<file path="src/rtl/spine_pkg.sv">
// Shared widths and flit helpers for the spine-side crossbar.
package spine_pkg;

    localparam int unsigned FLIT_W  = 16;
    localparam int unsigned DEST_W  = 6;
    localparam int unsigned GRP_W   = 4;
    localparam int unsigned GRP_LSB = FLIT_W - GRP_W;

    function automatic logic [DEST_W-1:0] dest_of(input logic [FLIT_W-1:0] flit);
        return flit[FLIT_W-1 -: DEST_W];
    endfunction

endpackage

</file>
<file path="src/rtl/spine_fifo.sv">
// Synchronous input FIFO; a write is accepted while full if a read happens in the same cycle.
module spine_fifo #(
    parameter int unsigned Width = 16,
    parameter int unsigned Depth = 4
) (
    input  logic             clk_i,
    input  logic             reset_i,
    input  logic             wr_i,
    input  logic [Width-1:0] wdata_i,
    input  logic             rd_i,
    output logic [Width-1:0] rdata_o,
    output logic             full_o,
    output logic             empty_o
);
    localparam int unsigned AW = $clog2(Depth);

    logic [Width-1:0] mem_q [Depth];
    logic [AW:0]      wptr_q, wptr_d, rptr_q, rptr_d;
    logic             wr_en, rd_en;

    assign empty_o = (wptr_q == rptr_q);
    assign full_o  = (wptr_q[AW] != rptr_q[AW]) && (wptr_q[AW-1:0] == rptr_q[AW-1:0]);
    assign rdata_o = mem_q[rptr_q[AW-1:0]];

    assign rd_en = rd_i && !empty_o;
    assign wr_en = wr_i && (!full_o || rd_en);

    always_comb begin
        wptr_d = wptr_q;
        rptr_d = rptr_q;
        if (wr_en) wptr_d = wptr_q + 1'b1;
        if (rd_en) rptr_d = rptr_q + 1'b1;
    end

    always_ff @(posedge clk_i) begin
        if (reset_i) begin
            wptr_q <= '0;
            rptr_q <= '0;
        end else begin
            wptr_q <= wptr_d;
            rptr_q <= rptr_d;
        end
    end

    always_ff @(posedge clk_i) begin
        if (wr_en && !reset_i) mem_q[wptr_q[AW-1:0]] <= wdata_i;
    end

endmodule

</file>
<file path="src/rtl/spine_switch.sv">
// Spine crossbar: buffered leaf inputs, group-based routing, per-output round-robin,
// registered outputs, and drop/overflow/misroute accounting.
module spine_switch
    import spine_pkg::*;
#(
    parameter int unsigned       NUM_PORTS  = 4,
    parameter int unsigned       DWIDTH     = FLIT_W,
    parameter int unsigned       FIFO_DEPTH = 4,
    parameter logic [GRP_W-1:0]  GROUP_BASE = 4'd0
) (
    input  logic                          clk_i,
    input  logic                          reset_i,
    input  logic [NUM_PORTS*DWIDTH-1:0]   leaf_in_data_i,
    input  logic [NUM_PORTS-1:0]          leaf_in_valid_i,
    output logic [NUM_PORTS*DWIDTH-1:0]   leaf_out_data_o,
    output logic [NUM_PORTS-1:0]          leaf_out_valid_o,
    output logic [NUM_PORTS*DEST_W-1:0]   leaf_out_dest_o,
    output logic [7:0]                    drop_count_o,
    output logic [NUM_PORTS-1:0]          overflow_flag_o,
    output logic                          misroute_flag_o
);
    localparam int unsigned PW = (NUM_PORTS > 1) ? $clog2(NUM_PORTS) : 1;

    logic [DWIDTH-1:0]           head      [NUM_PORTS];
    logic [GRP_W-1:0]            head_port [NUM_PORTS];
    logic [NUM_PORTS-1:0]        empty, full, pop, push, ovf_drop, misroute;

    logic [PW-1:0]               rr_q [NUM_PORTS];
    logic [PW-1:0]               rr_d [NUM_PORTS];
    logic [NUM_PORTS-1:0]        gnt_valid;
    logic [PW-1:0]               gnt_idx [NUM_PORTS];

    logic [NUM_PORTS*DWIDTH-1:0] out_data_q;
    logic [NUM_PORTS-1:0]        out_valid_q;
    logic [NUM_PORTS*DEST_W-1:0] out_dest_q;
    logic [7:0]                  drop_q, drop_d;
    logic [NUM_PORTS-1:0]        ovf_q;
    logic                        mis_q;

    for (genvar p = 0; p < NUM_PORTS; p++) begin : g_in
        // Port index relative to this spine's first group; wraps in 4 bits.
        assign head_port[p] = head[p][DWIDTH-1 -: GRP_W] - GROUP_BASE;
        assign misroute[p]  = !empty[p] && (32'(head_port[p]) >= NUM_PORTS);
        assign push[p]      = leaf_in_valid_i[p] && (!full[p] || pop[p]);
        assign ovf_drop[p]  = leaf_in_valid_i[p] && full[p] && !pop[p];

        spine_fifo #(
            .Width (DWIDTH),
            .Depth (FIFO_DEPTH)
        ) u_fifo (
            .clk_i   (clk_i),
            .reset_i (reset_i),
            .wr_i    (push[p]),
            .wdata_i (leaf_in_data_i[p*DWIDTH +: DWIDTH]),
            .rd_i    (pop[p]),
            .rdata_o (head[p]),
            .full_o  (full[p]),
            .empty_o (empty[p])
        );
    end

    // Each head targets exactly one output, so the per-output scans never grant the same input twice.
    always_comb begin
        logic [PW-1:0] idx;
        idx = '0;
        pop = misroute;
        for (int unsigned o = 0; o < NUM_PORTS; o++) begin
            gnt_valid[o] = 1'b0;
            gnt_idx[o]   = '0;
            rr_d[o]      = rr_q[o];
            for (int unsigned k = 0; k < NUM_PORTS; k++) begin
                idx = PW'((32'(rr_q[o]) + k) % NUM_PORTS);
                if (!gnt_valid[o] && !empty[idx] && (32'(head_port[idx]) == o)) begin
                    gnt_valid[o] = 1'b1;
                    gnt_idx[o]   = idx;
                    pop[idx]     = 1'b1;
                    rr_d[o]      = PW'((32'(idx) + 1) % NUM_PORTS);
                end
            end
        end
    end

    always_comb begin
        int unsigned drop_sum;
        int unsigned drop_next;
        drop_sum = 0;
        for (int unsigned p = 0; p < NUM_PORTS; p++) begin
            drop_sum += 32'(ovf_drop[p]) + 32'(misroute[p]);
        end
        drop_next = 32'(drop_q) + drop_sum;
        drop_d    = (drop_next > 255) ? 8'hFF : 8'(drop_next);
    end

    always_ff @(posedge clk_i) begin
        if (reset_i) begin
            rr_q        <= '{default: '0};
            out_data_q  <= '0;
            out_valid_q <= '0;
            out_dest_q  <= '0;
            drop_q      <= '0;
            ovf_q       <= '0;
            mis_q       <= 1'b0;
        end else begin
            rr_q        <= rr_d;
            out_valid_q <= gnt_valid;
            drop_q      <= drop_d;
            ovf_q       <= ovf_q | ovf_drop;
            mis_q       <= mis_q | (|misroute);
            for (int unsigned o = 0; o < NUM_PORTS; o++) begin
                if (gnt_valid[o]) begin
                    out_data_q[o*DWIDTH +: DWIDTH] <= head[gnt_idx[o]];
                    out_dest_q[o*DEST_W +: DEST_W] <= head[gnt_idx[o]][DWIDTH-1 -: DEST_W];
                end
            end
        end
    end

    assign leaf_out_data_o  = out_data_q;
    assign leaf_out_valid_o = out_valid_q;
    assign leaf_out_dest_o  = out_dest_q;
    assign drop_count_o     = drop_q;
    assign overflow_flag_o  = ovf_q;
    assign misroute_flag_o  = mis_q;

endmodule

</file>
<file path="config.mk">
export PLATFORM = asap7
export DESIGN_NAME = spine_switch
export DESIGN_NICKNAME = d
export VERILOG_FILES = /design/src/rtl/spine_pkg.sv /design/src/rtl/spine_fifo.sv /design/src/rtl/spine_switch.sv
export SDC_FILE = /design/constraint.sdc
export NUM_CORES = 1
export LEC_CHECK = 0
export CAP_MARGIN = 40
export CORE_ASPECT_RATIO = 0.7
export CORE_UTILIZATION = 45
export CORNER = WC
export DETAILED_ROUTE_END_ITERATION = 12
export DONT_BUFFER_PORTS = 1
export PLACE_DENSITY = 0.69
export SETUP_SLACK_MARGIN = 10.0
export SLEW_MARGIN = 5
export SYNTH_ARGS = -nofsm -noshare
export SYNTH_HDL_FRONTEND = slang
export SYNTH_HIERARCHICAL = 1
export SYNTH_MINIMUM_KEEP_SIZE = 0
export SYNTH_SLANG_ARGS = --single-unit
export TNS_END_PERCENT = 30
</file>
<file path="constraint.sdc">
# times in ps, capacitances in fF
create_clock -name clk_i -period 3360 [get_ports clk_i]
set_clock_uncertainty 10 [all_clocks]
set_input_delay 1008 -clock clk_i [delete_from_list [all_inputs] [get_ports clk_i]]
set_output_delay 1008 -clock clk_i [all_outputs]
set_load 1 [all_outputs]
</file>
==> results.py, run 1 <==
metrics = {
    "run_status": {
        "outcome": "complete, no violations",
    },
    "placed_design": {
        "portBuffers": 0,
        "place_congestion": 0.636,
        "place_area_sq_um": 303,
        "dp_hpwl_microns": 5510,
    },
    "route": {
        "drt_iter0_drc": 792,
        "wl_per_cell_microns": 2.83,
        "ant_nets": 0,
        "viasPerCell": 8.53,
        "first_pass_iters": 4,
        "drc_errors": 0,
        "via_count": 23287,
        "wl_microns": 7720,
    },
    "sta": {
        "worst-slew-pin-transition_ps": 287,
        "fin_crit_sh_pct": 56.9,
        "slew_violations": 0,
        "final.setup.tns_ps": 0,
        "relSlewSlack_pct": 10.3,
        "setup_viol": 0,
        "max_freq_ghz": 0.523,
        "hold_violations": 0,
        "rsz0062_at_grt": "no",
        "period_needed_ps": 1910,
    },
    "die": {
        "fp-row-count": 81,
        "die_w_microns": 33.6,
        "start_util_pct": 45.6,
        "io_pins": 175,
        "dieArea_sq_um": 811,
        "coreArea_sq_um": 690,
        "fp.dieH_microns": 24.1,
    },
    "finish": {
        "final_nets": 2587,
        "drive_above_1_share_pct": 21.1,
        "design_area_sq_um": 312,
        "syn_to_final_growth_pct": -0.797,
        "diodes": 0,
        "final_util_pct": 45.3,
        "multi_input_area_sq_um": 168,
        "final-seq-area_sq_um": 110,
        "fillers": 3362,
    },
    "hold_path": {
        "min_to": "overflow_flag_o[3]",
        "hold_class": "reg -> reg",
        "min_from": "overflow_flag_o[3]",
        "holdPathStages": 1,
    },
    "cts": {
        "cts_inserted_buffers": 22,
        "path_clk_slew_ps": 24,
        "cts_tree": "done",
        "insertion_delay_ps": 138,
        "htreeDepth": 1,
        "cts.sinks": 377,
        "clk_path_buf_depth": 3,
        "cts_hold_buffers": 0,
        "cts-root-buf": "BUFx8",
        "cts_resized": 0,
        "cts_setup_buffers": 0,
    },
    "worst_setup_path": {
        "critPathMaxFanout": 38,
        "startpoint_type": "register",
        "crit_path_end_kind": "register",
        "r2r-end": "drop_count_o[0]",
        "required_ps": 3458,
        "rrSetupSlack_ps": 1450,
        "critPathMostFrequentCell": "FAx1",
        "cp_data_arrival_time_ps": 2009,
        "crit_family": "simple AND/OR/NAND/NOR gates",
        "rr_worst_depth": 27,
        "critPathMaxStageDelay_ps": 158,
        "cp_slowest_cell": "DFFHQNx3",
        "critPathKind": "reg -> reg",
        "path_buf_inv": 4,
    },
    "logic_synthesis": {
        "synth_xor_area_share_pct": 1.63,
        "yosys.area.top_type": "DFFHQNx1",
        "syn_nets": 2773,
        "syn_area_sq_um": 315,
        "yosysUniqueCellTypes": 53,
        "synthTopCellsByCount": "AO21x1 (414), INVx1 (395), DFFHQNx1 (377)",
        "ys_seq_area_share_pct": 34.9,
        "synth.area.top_cells": "DFFHQNx1 (35%), AO21x1 (12%), AND3x1 (9.3%), INVx1 (5.5%), OA211x2 (4.4%)",
        "yosys.area.top_type_share_pct": 34.9,
        "synth_comb_area_leader": "compound AO/OA/AOI/OAI gates",
        "synthFlopType": "DFFHQNx1",
        "postSynthCellCount": 2697,
        "synth-seq-cells": 377,
        "synth-compound-area-share_pct": 26.0,
        "synth.most_common_cell": "AO21x1",
        "synthSimpleGateAreaFrac_pct": 25.1,
        "async_flop_share_pct": 0,
        "yosys_warnings": 36,
        "synth.avg_cell_area_sq_um": 0.117,
        "synthAdderAreaFrac_pct": 0.514,
    },
    "global_routing": {
        "grt_usage_pct": 10.9,
        "grt_max_degree": 74,
        "grt.overflow.total": 0,
        "grt_pass1_wl_microns": 11400,
        "grt_pass1_vias": 19811,
    },
    "power": {
        "peakVddDrop_mv": 0.866,
        "power_uw": 497,
        "power_leakage_uw": 3.85,
        "p_per_area_nw_per_um2": 1590,
    },
    "job": {
        "maxCapViolCount": 0,
    },
}
[cells by family (layout without fill, tap and decap cells)]
family,Yosys count,count (layout)
XOR/XNOR,32,32
AO/OA/AOI/OAI,796,796
AND/OR/NAND/NOR,859,859
adder cells (fa/ha/maj),9,9
flip-flops,377,377
buffers and inverters,624,454
[worst max path at each step]
stage / from / cells past startpoint / end / slack [ps]
4_1_cts: register / 27 / drop_count_o[4] / 1478
3_5_place_dp: leaf_in_valid_i[2] / 16 / drop_count_o[1] / 1344
2_1_floorplan: leaf_in_valid_i[2] / 17 / drop_count_o[0] / 1465
3_3_place_gp: leaf_in_valid_i[2] / 16 / drop_count_o[1] / 1376
6_report: register / 27 / drop_count_o[0] / 1450
5_1_grt: register / 27 / drop_count_o[0] / 1398
[where the power goes]
group / switching, uW / internal, uW / leakage, uW
Sequential: 20.2 / 156 / 1.06
Combinational: 127 / 110 / 2.60
Clock: 37.5 / 42.6 / 0.193
Total: 185 / 308 / 3.85
[metal layers]
| metal | track usage (%) | share of wire (%) | wire (microns) |
|---|---|---|---|
| M2 | 27.6 | 38 | 2930 |
| M3 | 18.9 | 42 | 3230 |
| M4 | 5.67 | 17 | 1320 |
| M5 | 1.96 | 3.0 | 231 |
| M6 | 0 | 0.065 | 5 |
| M7 | 0 | 0 | 0 |
[final cells by class]
type	count	area share, %
inverter	396	5.56
sequential	377	35.3
multi-input combinational	1696	53.7
timing repair buffer	18	0.514
clock inverter	5	0.299
clock buffer	35	2.79
tap	203	1.90
[through the flow]
| stage | hold WS (ps) | cells | setup slack, ps |
|---|---|---|---|
| after floorplan | 66.2 | 2697 | 1465 |
| after global placement | 68.1 | 2688 | 1376 |
| after detailed placement | 70.8 | 2690 | 1344 |
| after CTS | 70.9 | 2730 | 1478 |
| after global routing | 74.0 | 2730 | 1398 |
| final | 71.1 | 2730 | 1450 |
[cell usage in the layout (no fill, tap or decap), types with 7 or more instances in the layout]
cell	count
OAI21x1	21
NAND2x1	97
AND5x1	7
AO21x2	41
OR2x2	15
AO32x1	18
NOR3x1	8
OR4x1	25
OA21x2	90
BUFx2	15
NAND2x2	16
AND3x1	334
XOR2x2	10
OA211x2	118
OR5x1	15
AND2x2	122
AND4x1	24
XNOR2x2	22
OR3x1	71
AOI21x1	31
NOR2x1	110
AO221x1	28
BUFx16f	20
DFFHQNx1	373
AO21x1	414
INVx1	394
[registers in the layout (all words and copies together) (netlist names), named ones only]
name / count
g_in.u_fifo/mem_q: 256
g_in.u_fifo/wptr_q: 12
drop_count_o: 8
leaf_out_data_o: 64
overflow_flag_o: 4
g_in.u_fifo/rptr_q: 12
rr_q: 8
misroute_flag_o: 1
leaf_out_valid_o: 4
Note: power is estimated with default switching activity, not from simulation.
==> inputs of run 2 (changes only) <==
ABC_AREA = 1   (was unset)
PLACE_DENSITY = 0.71   (was 0.69)
clock period = 1721 ps   (was 3360 ps; I/O delays follow)
==> run 2 against run 1 <==
Critical path type unchanged. Largest cell class unchanged. Non-clock buffer count rose by 31. Global-route usage is 0.32 points lower. Cell count up 22%. Worst hold slack worse by 1.5 ps. First-iteration DRC count shrank 47%. Total power increased to 2.7 times the previous value. Final area rose by 26%. Synthesized cell count rose by 20%.
==> results.py, run 2 <==
metrics = {
    "logic_synthesis": {
        "async_flop_share_pct": 0,
        "synthTopCellsByCount": "INVx1 (480), NAND2x1 (433), DFFHQNx1 (377)",
        "postSynthCellCount": 3227,
        "synth-seq-cells": 377,
        "yosysUniqueCellTypes": 41,
        "synthFlopType": "DFFHQNx1",
        "yosys.area.top_type": "DFFHQNx1",
        "synth.most_common_cell": "INVx1",
        "syn_area_sq_um": 397,
        "synth.avg_cell_area_sq_um": 0.123,
        "syn_nets": 3303,
        "yosys_warnings": 36,
        "synth.area.top_cells": "DFFHQNx1 (28%), NAND3x1 (15%), OAI21x1 (10%), NAND2x1 (9.5%), AO21x1 (7.2%)",
        "ys_seq_area_share_pct": 27.7,
        "yosys.area.top_type_share_pct": 27.7,
    },
    "sta": {
        "final.setup.tns_ps": 0,
        "relSlewSlack_pct": 15.3,
        "period_needed_ps": 1581,
        "slew_violations": 0,
        "hold_violations": 0,
        "setup_slack_ps": 140,
        "worst-slew-pin-transition_ps": 271,
        "rsz0062_at_grt": "no",
        "setup_viol": 0,
        "max_freq_ghz": 0.633,
        "fin_crit_sh_pct": 91.8,
    },
    "placed_design": {
        "place_congestion": 0.645,
        "place_area_sq_um": 384,
        "portBuffers": 0,
        "dp_hpwl_microns": 6690,
        "place_worst_setup_slack_ps": 171,
    },
    "finish": {
        "diodes": 0,
        "design_area_sq_um": 394,
        "layout_commonest_cell": "INVx1",
        "final_nets": 3155,
        "syn_to_final_growth_pct": -0.610,
        "most-common-layout-cells": "INVx1 (472), NAND2x1 (433), DFFHQNx1 (377)",
        "largest_reg_flops": 256,
        "drive_above_1_share_pct": 11.7,
        "final_util_pct": 45.3,
    },
    "cts": {
        "cts_tree": "done",
        "path_clk_slew_ps": 27,
        "htreeDepth": 1,
        "cts_resized": 0,
        "cts_hold_buffers": 0,
        "cts_inserted_buffers": 22,
        "insertion_delay_ps": 140,
        "cts_setup_buffers": 0,
        "cts.sinks": 377,
        "clk_path_buf_depth": 3,
        "cts-root-buf": "BUFx8",
    },
    "worst_setup_path": {
        "rrSetupSlack_ps": 140,
        "required_ps": 1822,
        "crit_path_end_kind": "register",
        "startpoint_type": "register",
        "critPathKind": "reg -> reg",
        "critPathMaxFanout": 18,
        "cp_slowest_cell": "FAx1",
        "cp_data_arrival_time_ps": 1681,
        "critPathMostFrequentCell": "NOR2x1",
        "critPathMaxStageDelay_ps": 132,
    },
    "die": {
        "fp-row-count": 91,
        "die_w_microns": 37.5,
        "start_util_pct": 45.6,
        "coreArea_sq_um": 870,
        "dieArea_sq_um": 1010,
        "fp.dieH_microns": 26.8,
        "io_pins": 175,
    },
    "power": {
        "power_leakage_uw": 3.96,
        "p_per_area_nw_per_um2": 3380,
        "peakVddDrop_mv": 1.86,
    },
    "route": {
        "drc_errors": 0,
        "via_count": 26088,
        "drt_iter0_drc": 417,
        "first_pass_iters": 4,
        "wl_per_cell_microns": 2.74,
        "viasPerCell": 7.85,
        "wl_microns": 9110,
        "ant_nets": 0,
    },
    "job": {
        "maxCapViolCount": 0,
    },
    "global_routing": {
        "busiest_layer": "M2",
        "grt_max_degree": 146,
        "use_m3_pct": 19.9,
        "grt.overflow.total": 0,
        "use_m4_pct": 3.42,
        "grt_pass1_vias": 22749,
        "grt_usage_pct": 10.6,
        "grt_pass1_wl_microns": 13500,
        "use_m2_pct": 27.2,
    },
    "hold_path": {
        "hold_class": "reg -> reg",
    },
    "run_status": {
        "outcome": "complete, no violations",
    },
}
-- run 2: changes by cell type after synthesis, sizes merged, moves of 118 or more --
cell,previous run,this run
AO21,455,328
NAND3,3,368
AOI21,31,181
OA211,118,0
OAI21,21,339
NAND2,113,499
AND3,335,25
-- run 2: layer usage --
metal  vias up  wire [microns]
M2       14366            3670
M4         183            1120
M7           -               0
M1       10008               -
M5           6             177
M6           0              33
M3        1525            4110
-- run 2: final timing paths --
check                     startpoint            endpoint  depth (start not counted)
setup / recovery            register     drop_count_o[3]                         32
hold / removal    overflow_flag_o[1]  overflow_flag_o[1]                          1
hold reg to reg   overflow_flag_o[1]  overflow_flag_o[1]                          1
setup reg to reg            register     drop_count_o[3]                         32
-- run 2: layout make-up --
| type | instances | area, sq um |
|---|---|---|
| flip-flops and latches | 377 | 110 |
| clock buffers | 28 | 7.74 |
| multi-input cells | 2128 | 241 |
| well taps | 228 | 6.65 |
| inverters | 501 | 22.6 |
| repair buffers | 49 | 4.37 |
| clock inverters | 12 | 1.79 |
| fillers | 4338 | 476 |
-- run 2: cell families after synthesis --
group	Yosys count	share of synthesized area, %
compound gates	918	24.5
flops	377	27.7
xor+xnor	37	1.52
simple gates	1166	34.4
fa+ha+maj	7	0.342
buf+inv	722	11.5
-- run 2: worst max-delay path: cells and delay by family (launching register included) --
| kind | cells | cell delay (ps) |
|---|---|---|
| AND/OR/NAND/NOR | 16 | 585 |
| AO/OA/AOI/OAI | 5 | 187 |
| buffers and inverters | 6 | 291 |
| flip-flops | 1 | 82 |
| adder cells (fa/ha/maj) | 5 | 384 |
-- run 2: power by group --
| group | leakage, uW | internal, uW | switching [uW] |
|---|---|---|---|
| clock | 0.188 | 77.8 | 77.2 |
| sequential | 1.07 | 315 | 38.8 |
| combinational | 2.70 | 280 | 540 |
-- run 2: per-stage QoR --
step | hold slack (ps) | cells | total power (uW)
2_1_floorplan | 65.6 | 3227 | 1090
6_report | 69.6 | 3323 | 1330
3_5_place_dp | 69.6 | 3281 | 1180
3_3_place_gp | 69.5 | 3281 | 1170
5_1_grt | 74.8 | 3323 | 1380
4_1_cts | 70.8 | 3321 | 1330
==> inputs of run 3 (changes only) <==
CORE_UTILIZATION = 58   (was 45)
PLACE_DENSITY = 0.86   (was 0.71)
==> run 3 against run 2 <==
Final area fell by 0.54%. Utilization rose by 13 points. The flow now finishes with violations (slew limit). Sequential power barely moved.
==> results.py, run 3 (synthesized netlist as in run 2, its figures left out) <==
metrics = {
    "run_status": {
        "outcome": "finished, violations left",
        "violations": "slew limit",
    },
    "sta": {
        "whs_ps": 71.6,
        "worst-slew-pin-transition_ps": 321,
        "relSlewSlack_pct": -0.405,
        "max_freq_ghz": 0.611,
        "fin_crit_sh_pct": 95.1,
        "setup_slack_ps": 84.0,
        "rsz0062_at_grt": "no",
        "slew_violations": 6,
        "final.setup.tns_ps": 0,
        "setup_viol": 0,
        "period_needed_ps": 1637,
        "hold_violations": 0,
    },
    "global_routing": {
        "grt_max_degree": 146,
        "grt_pass1_vias": 23085,
        "grt_usage_pct": 12.9,
        "grt.overflow.total": 0,
        "grt_pass1_wl_microns": 13000,
    },
    "finish": {
        "final-seq-area_sq_um": 110,
        "drive_above_1_share_pct": 11.6,
        "most-common-layout-cells": "INVx1 (472), NAND2x1 (433), DFFHQNx1 (377)",
        "final_nets": 3150,
        "largest_reg_flops": 256,
        "layout_commonest_cell": "INVx1",
        "multi_input_area_sq_um": 241,
        "fillers": 3245,
        "design_area_sq_um": 392,
        "syn_to_final_growth_pct": -1.15,
        "diodes": 0,
    },
    "worst_setup_path": {
        "critPathKind": "reg -> reg",
        "cp_data_arrival_time_ps": 1740,
        "r2r-end": "drop_count_o[0]",
        "required_ps": 1824,
        "path_buf_inv": 7,
        "crit_family": "simple AND/OR/NAND/NOR gates",
        "rrSetupSlack_ps": 84,
        "cp_slowest_cell": "DFFHQNx1",
        "rr_worst_depth": 31,
        "critPathMaxStageDelay_ps": 142,
        "crit_path_end_kind": "register",
        "path_depth": 31,
        "startpoint_type": "register",
        "critPathMostFrequentCell": "INVx1",
        "critPathMaxFanout": 20,
    },
    "route": {
        "drc_errors": 0,
        "viasPerCell": 8.04,
        "wl_per_cell_microns": 2.63,
        "ant_nets": 0,
        "wl_microns": 8670,
        "drt_iter0_drc": 554,
        "via_count": 26471,
        "first_pass_iters": 6,
    },
    "cts": {
        "cts_inserted_buffers": 22,
        "htreeDepth": 1,
        "cts.sinks": 377,
        "cts_tree": "done",
        "cts-root-buf": "BUFx8",
        "cts_setup_buffers": 0,
        "cts_resized": 0,
        "cts_hold_buffers": 0,
        "clk_path_buf_depth": 3,
        "path_clk_slew_ps": 26,
        "insertion_delay_ps": 138,
    },
    "die": {
        "die_w_microns": 33.3,
        "dieArea_sq_um": 794,
        "coreArea_sq_um": 674,
        "start_util_pct": 58.9,
        "fp.dieH_microns": 23.9,
        "fp-row-count": 80,
        "io_pins": 175,
    },
    "power": {
        "p_per_area_nw_per_um2": 3380,
        "peakVddDrop_mv": 2.29,
        "power_leakage_uw": 3.94,
    },
    "hold_path": {
        "hold_class": "reg -> reg",
        "holdPathStages": 1,
        "min_to": "drop_count_o[6]",
        "min_from": "drop_count_o[7]",
    },
    "placed_design": {
        "place_worst_setup_slack_ps": 117,
        "place_area_sq_um": 383,
        "portBuffers": 0,
        "place_congestion": 0.630,
        "dp_hpwl_microns": 6360,
    },
    "job": {
        "maxCapViolCount": 0,
    },
}
[run 3: cell count changes in the layout (fill, tap and decap cells not counted), moves of 2 or more]
cell	before	now
BUFx24	2	0
BUFx2	43	45
BUFx4f	1	4
INVx3	7	3
[run 3: report_power, final]
part | switching (uW) | internal [uW]
clock | 74.1 | 81.8
sequential | 40.1 | 315
combinational | 532 | 280
[run 3: worst max-delay path by stage]
stage | from | to | slack [ps]
global placement | register | drop_count_o[1] | 146
CTS | register | drop_count_o[1] | 110
finish | register | drop_count_o[0] | 84
floorplan | register | drop_count_o[1] | 314
detailed placement | register | drop_count_o[3] | 117
global route | register | drop_count_o[0] | 22
[run 3: per-layer routing]
| metal | vias up | routed length, microns | part of all wire (%) | global-route usage [%] |
|---|---|---|---|---|
| M2 | 14311 | 3060 | 35 | 31.0 |
| M3 | 1942 | 3990 | 46 | 24.9 |
| M7 | - | 0 | 0 | 0 |
| M4 | 213 | 1400 | 16 | 5.08 |
| M6 | 0 | 3 | 0.035 | 0 |
| M5 | 4 | 217 | 2.5 | 1.71 |
| M1 | 10001 | - | - | - |
[run 3: layout make-up]
| cell class | count | area share [%] |
|---|---|---|
| clock inverter | 4 | 0.178 |
| clock buffer | 36 | 2.19 |
| tap | 201 | 1.49 |
| timing repair buffer | 44 | 0.833 |
| multi-input combinational | 2128 | 61.5 |
| inverter | 501 | 5.75 |
| sequential | 377 | 28.0 |
[run 3: metrics by stage]
stage,utilization (%),power (uW),std cells
after floorplan,-,1090,3227
final,58.2,1330,3291
after global placement,56.8,1160,3251
after CTS,58.2,1320,3291
after global routing,58.2,1370,3291
after detailed placement,56.8,1170,3251
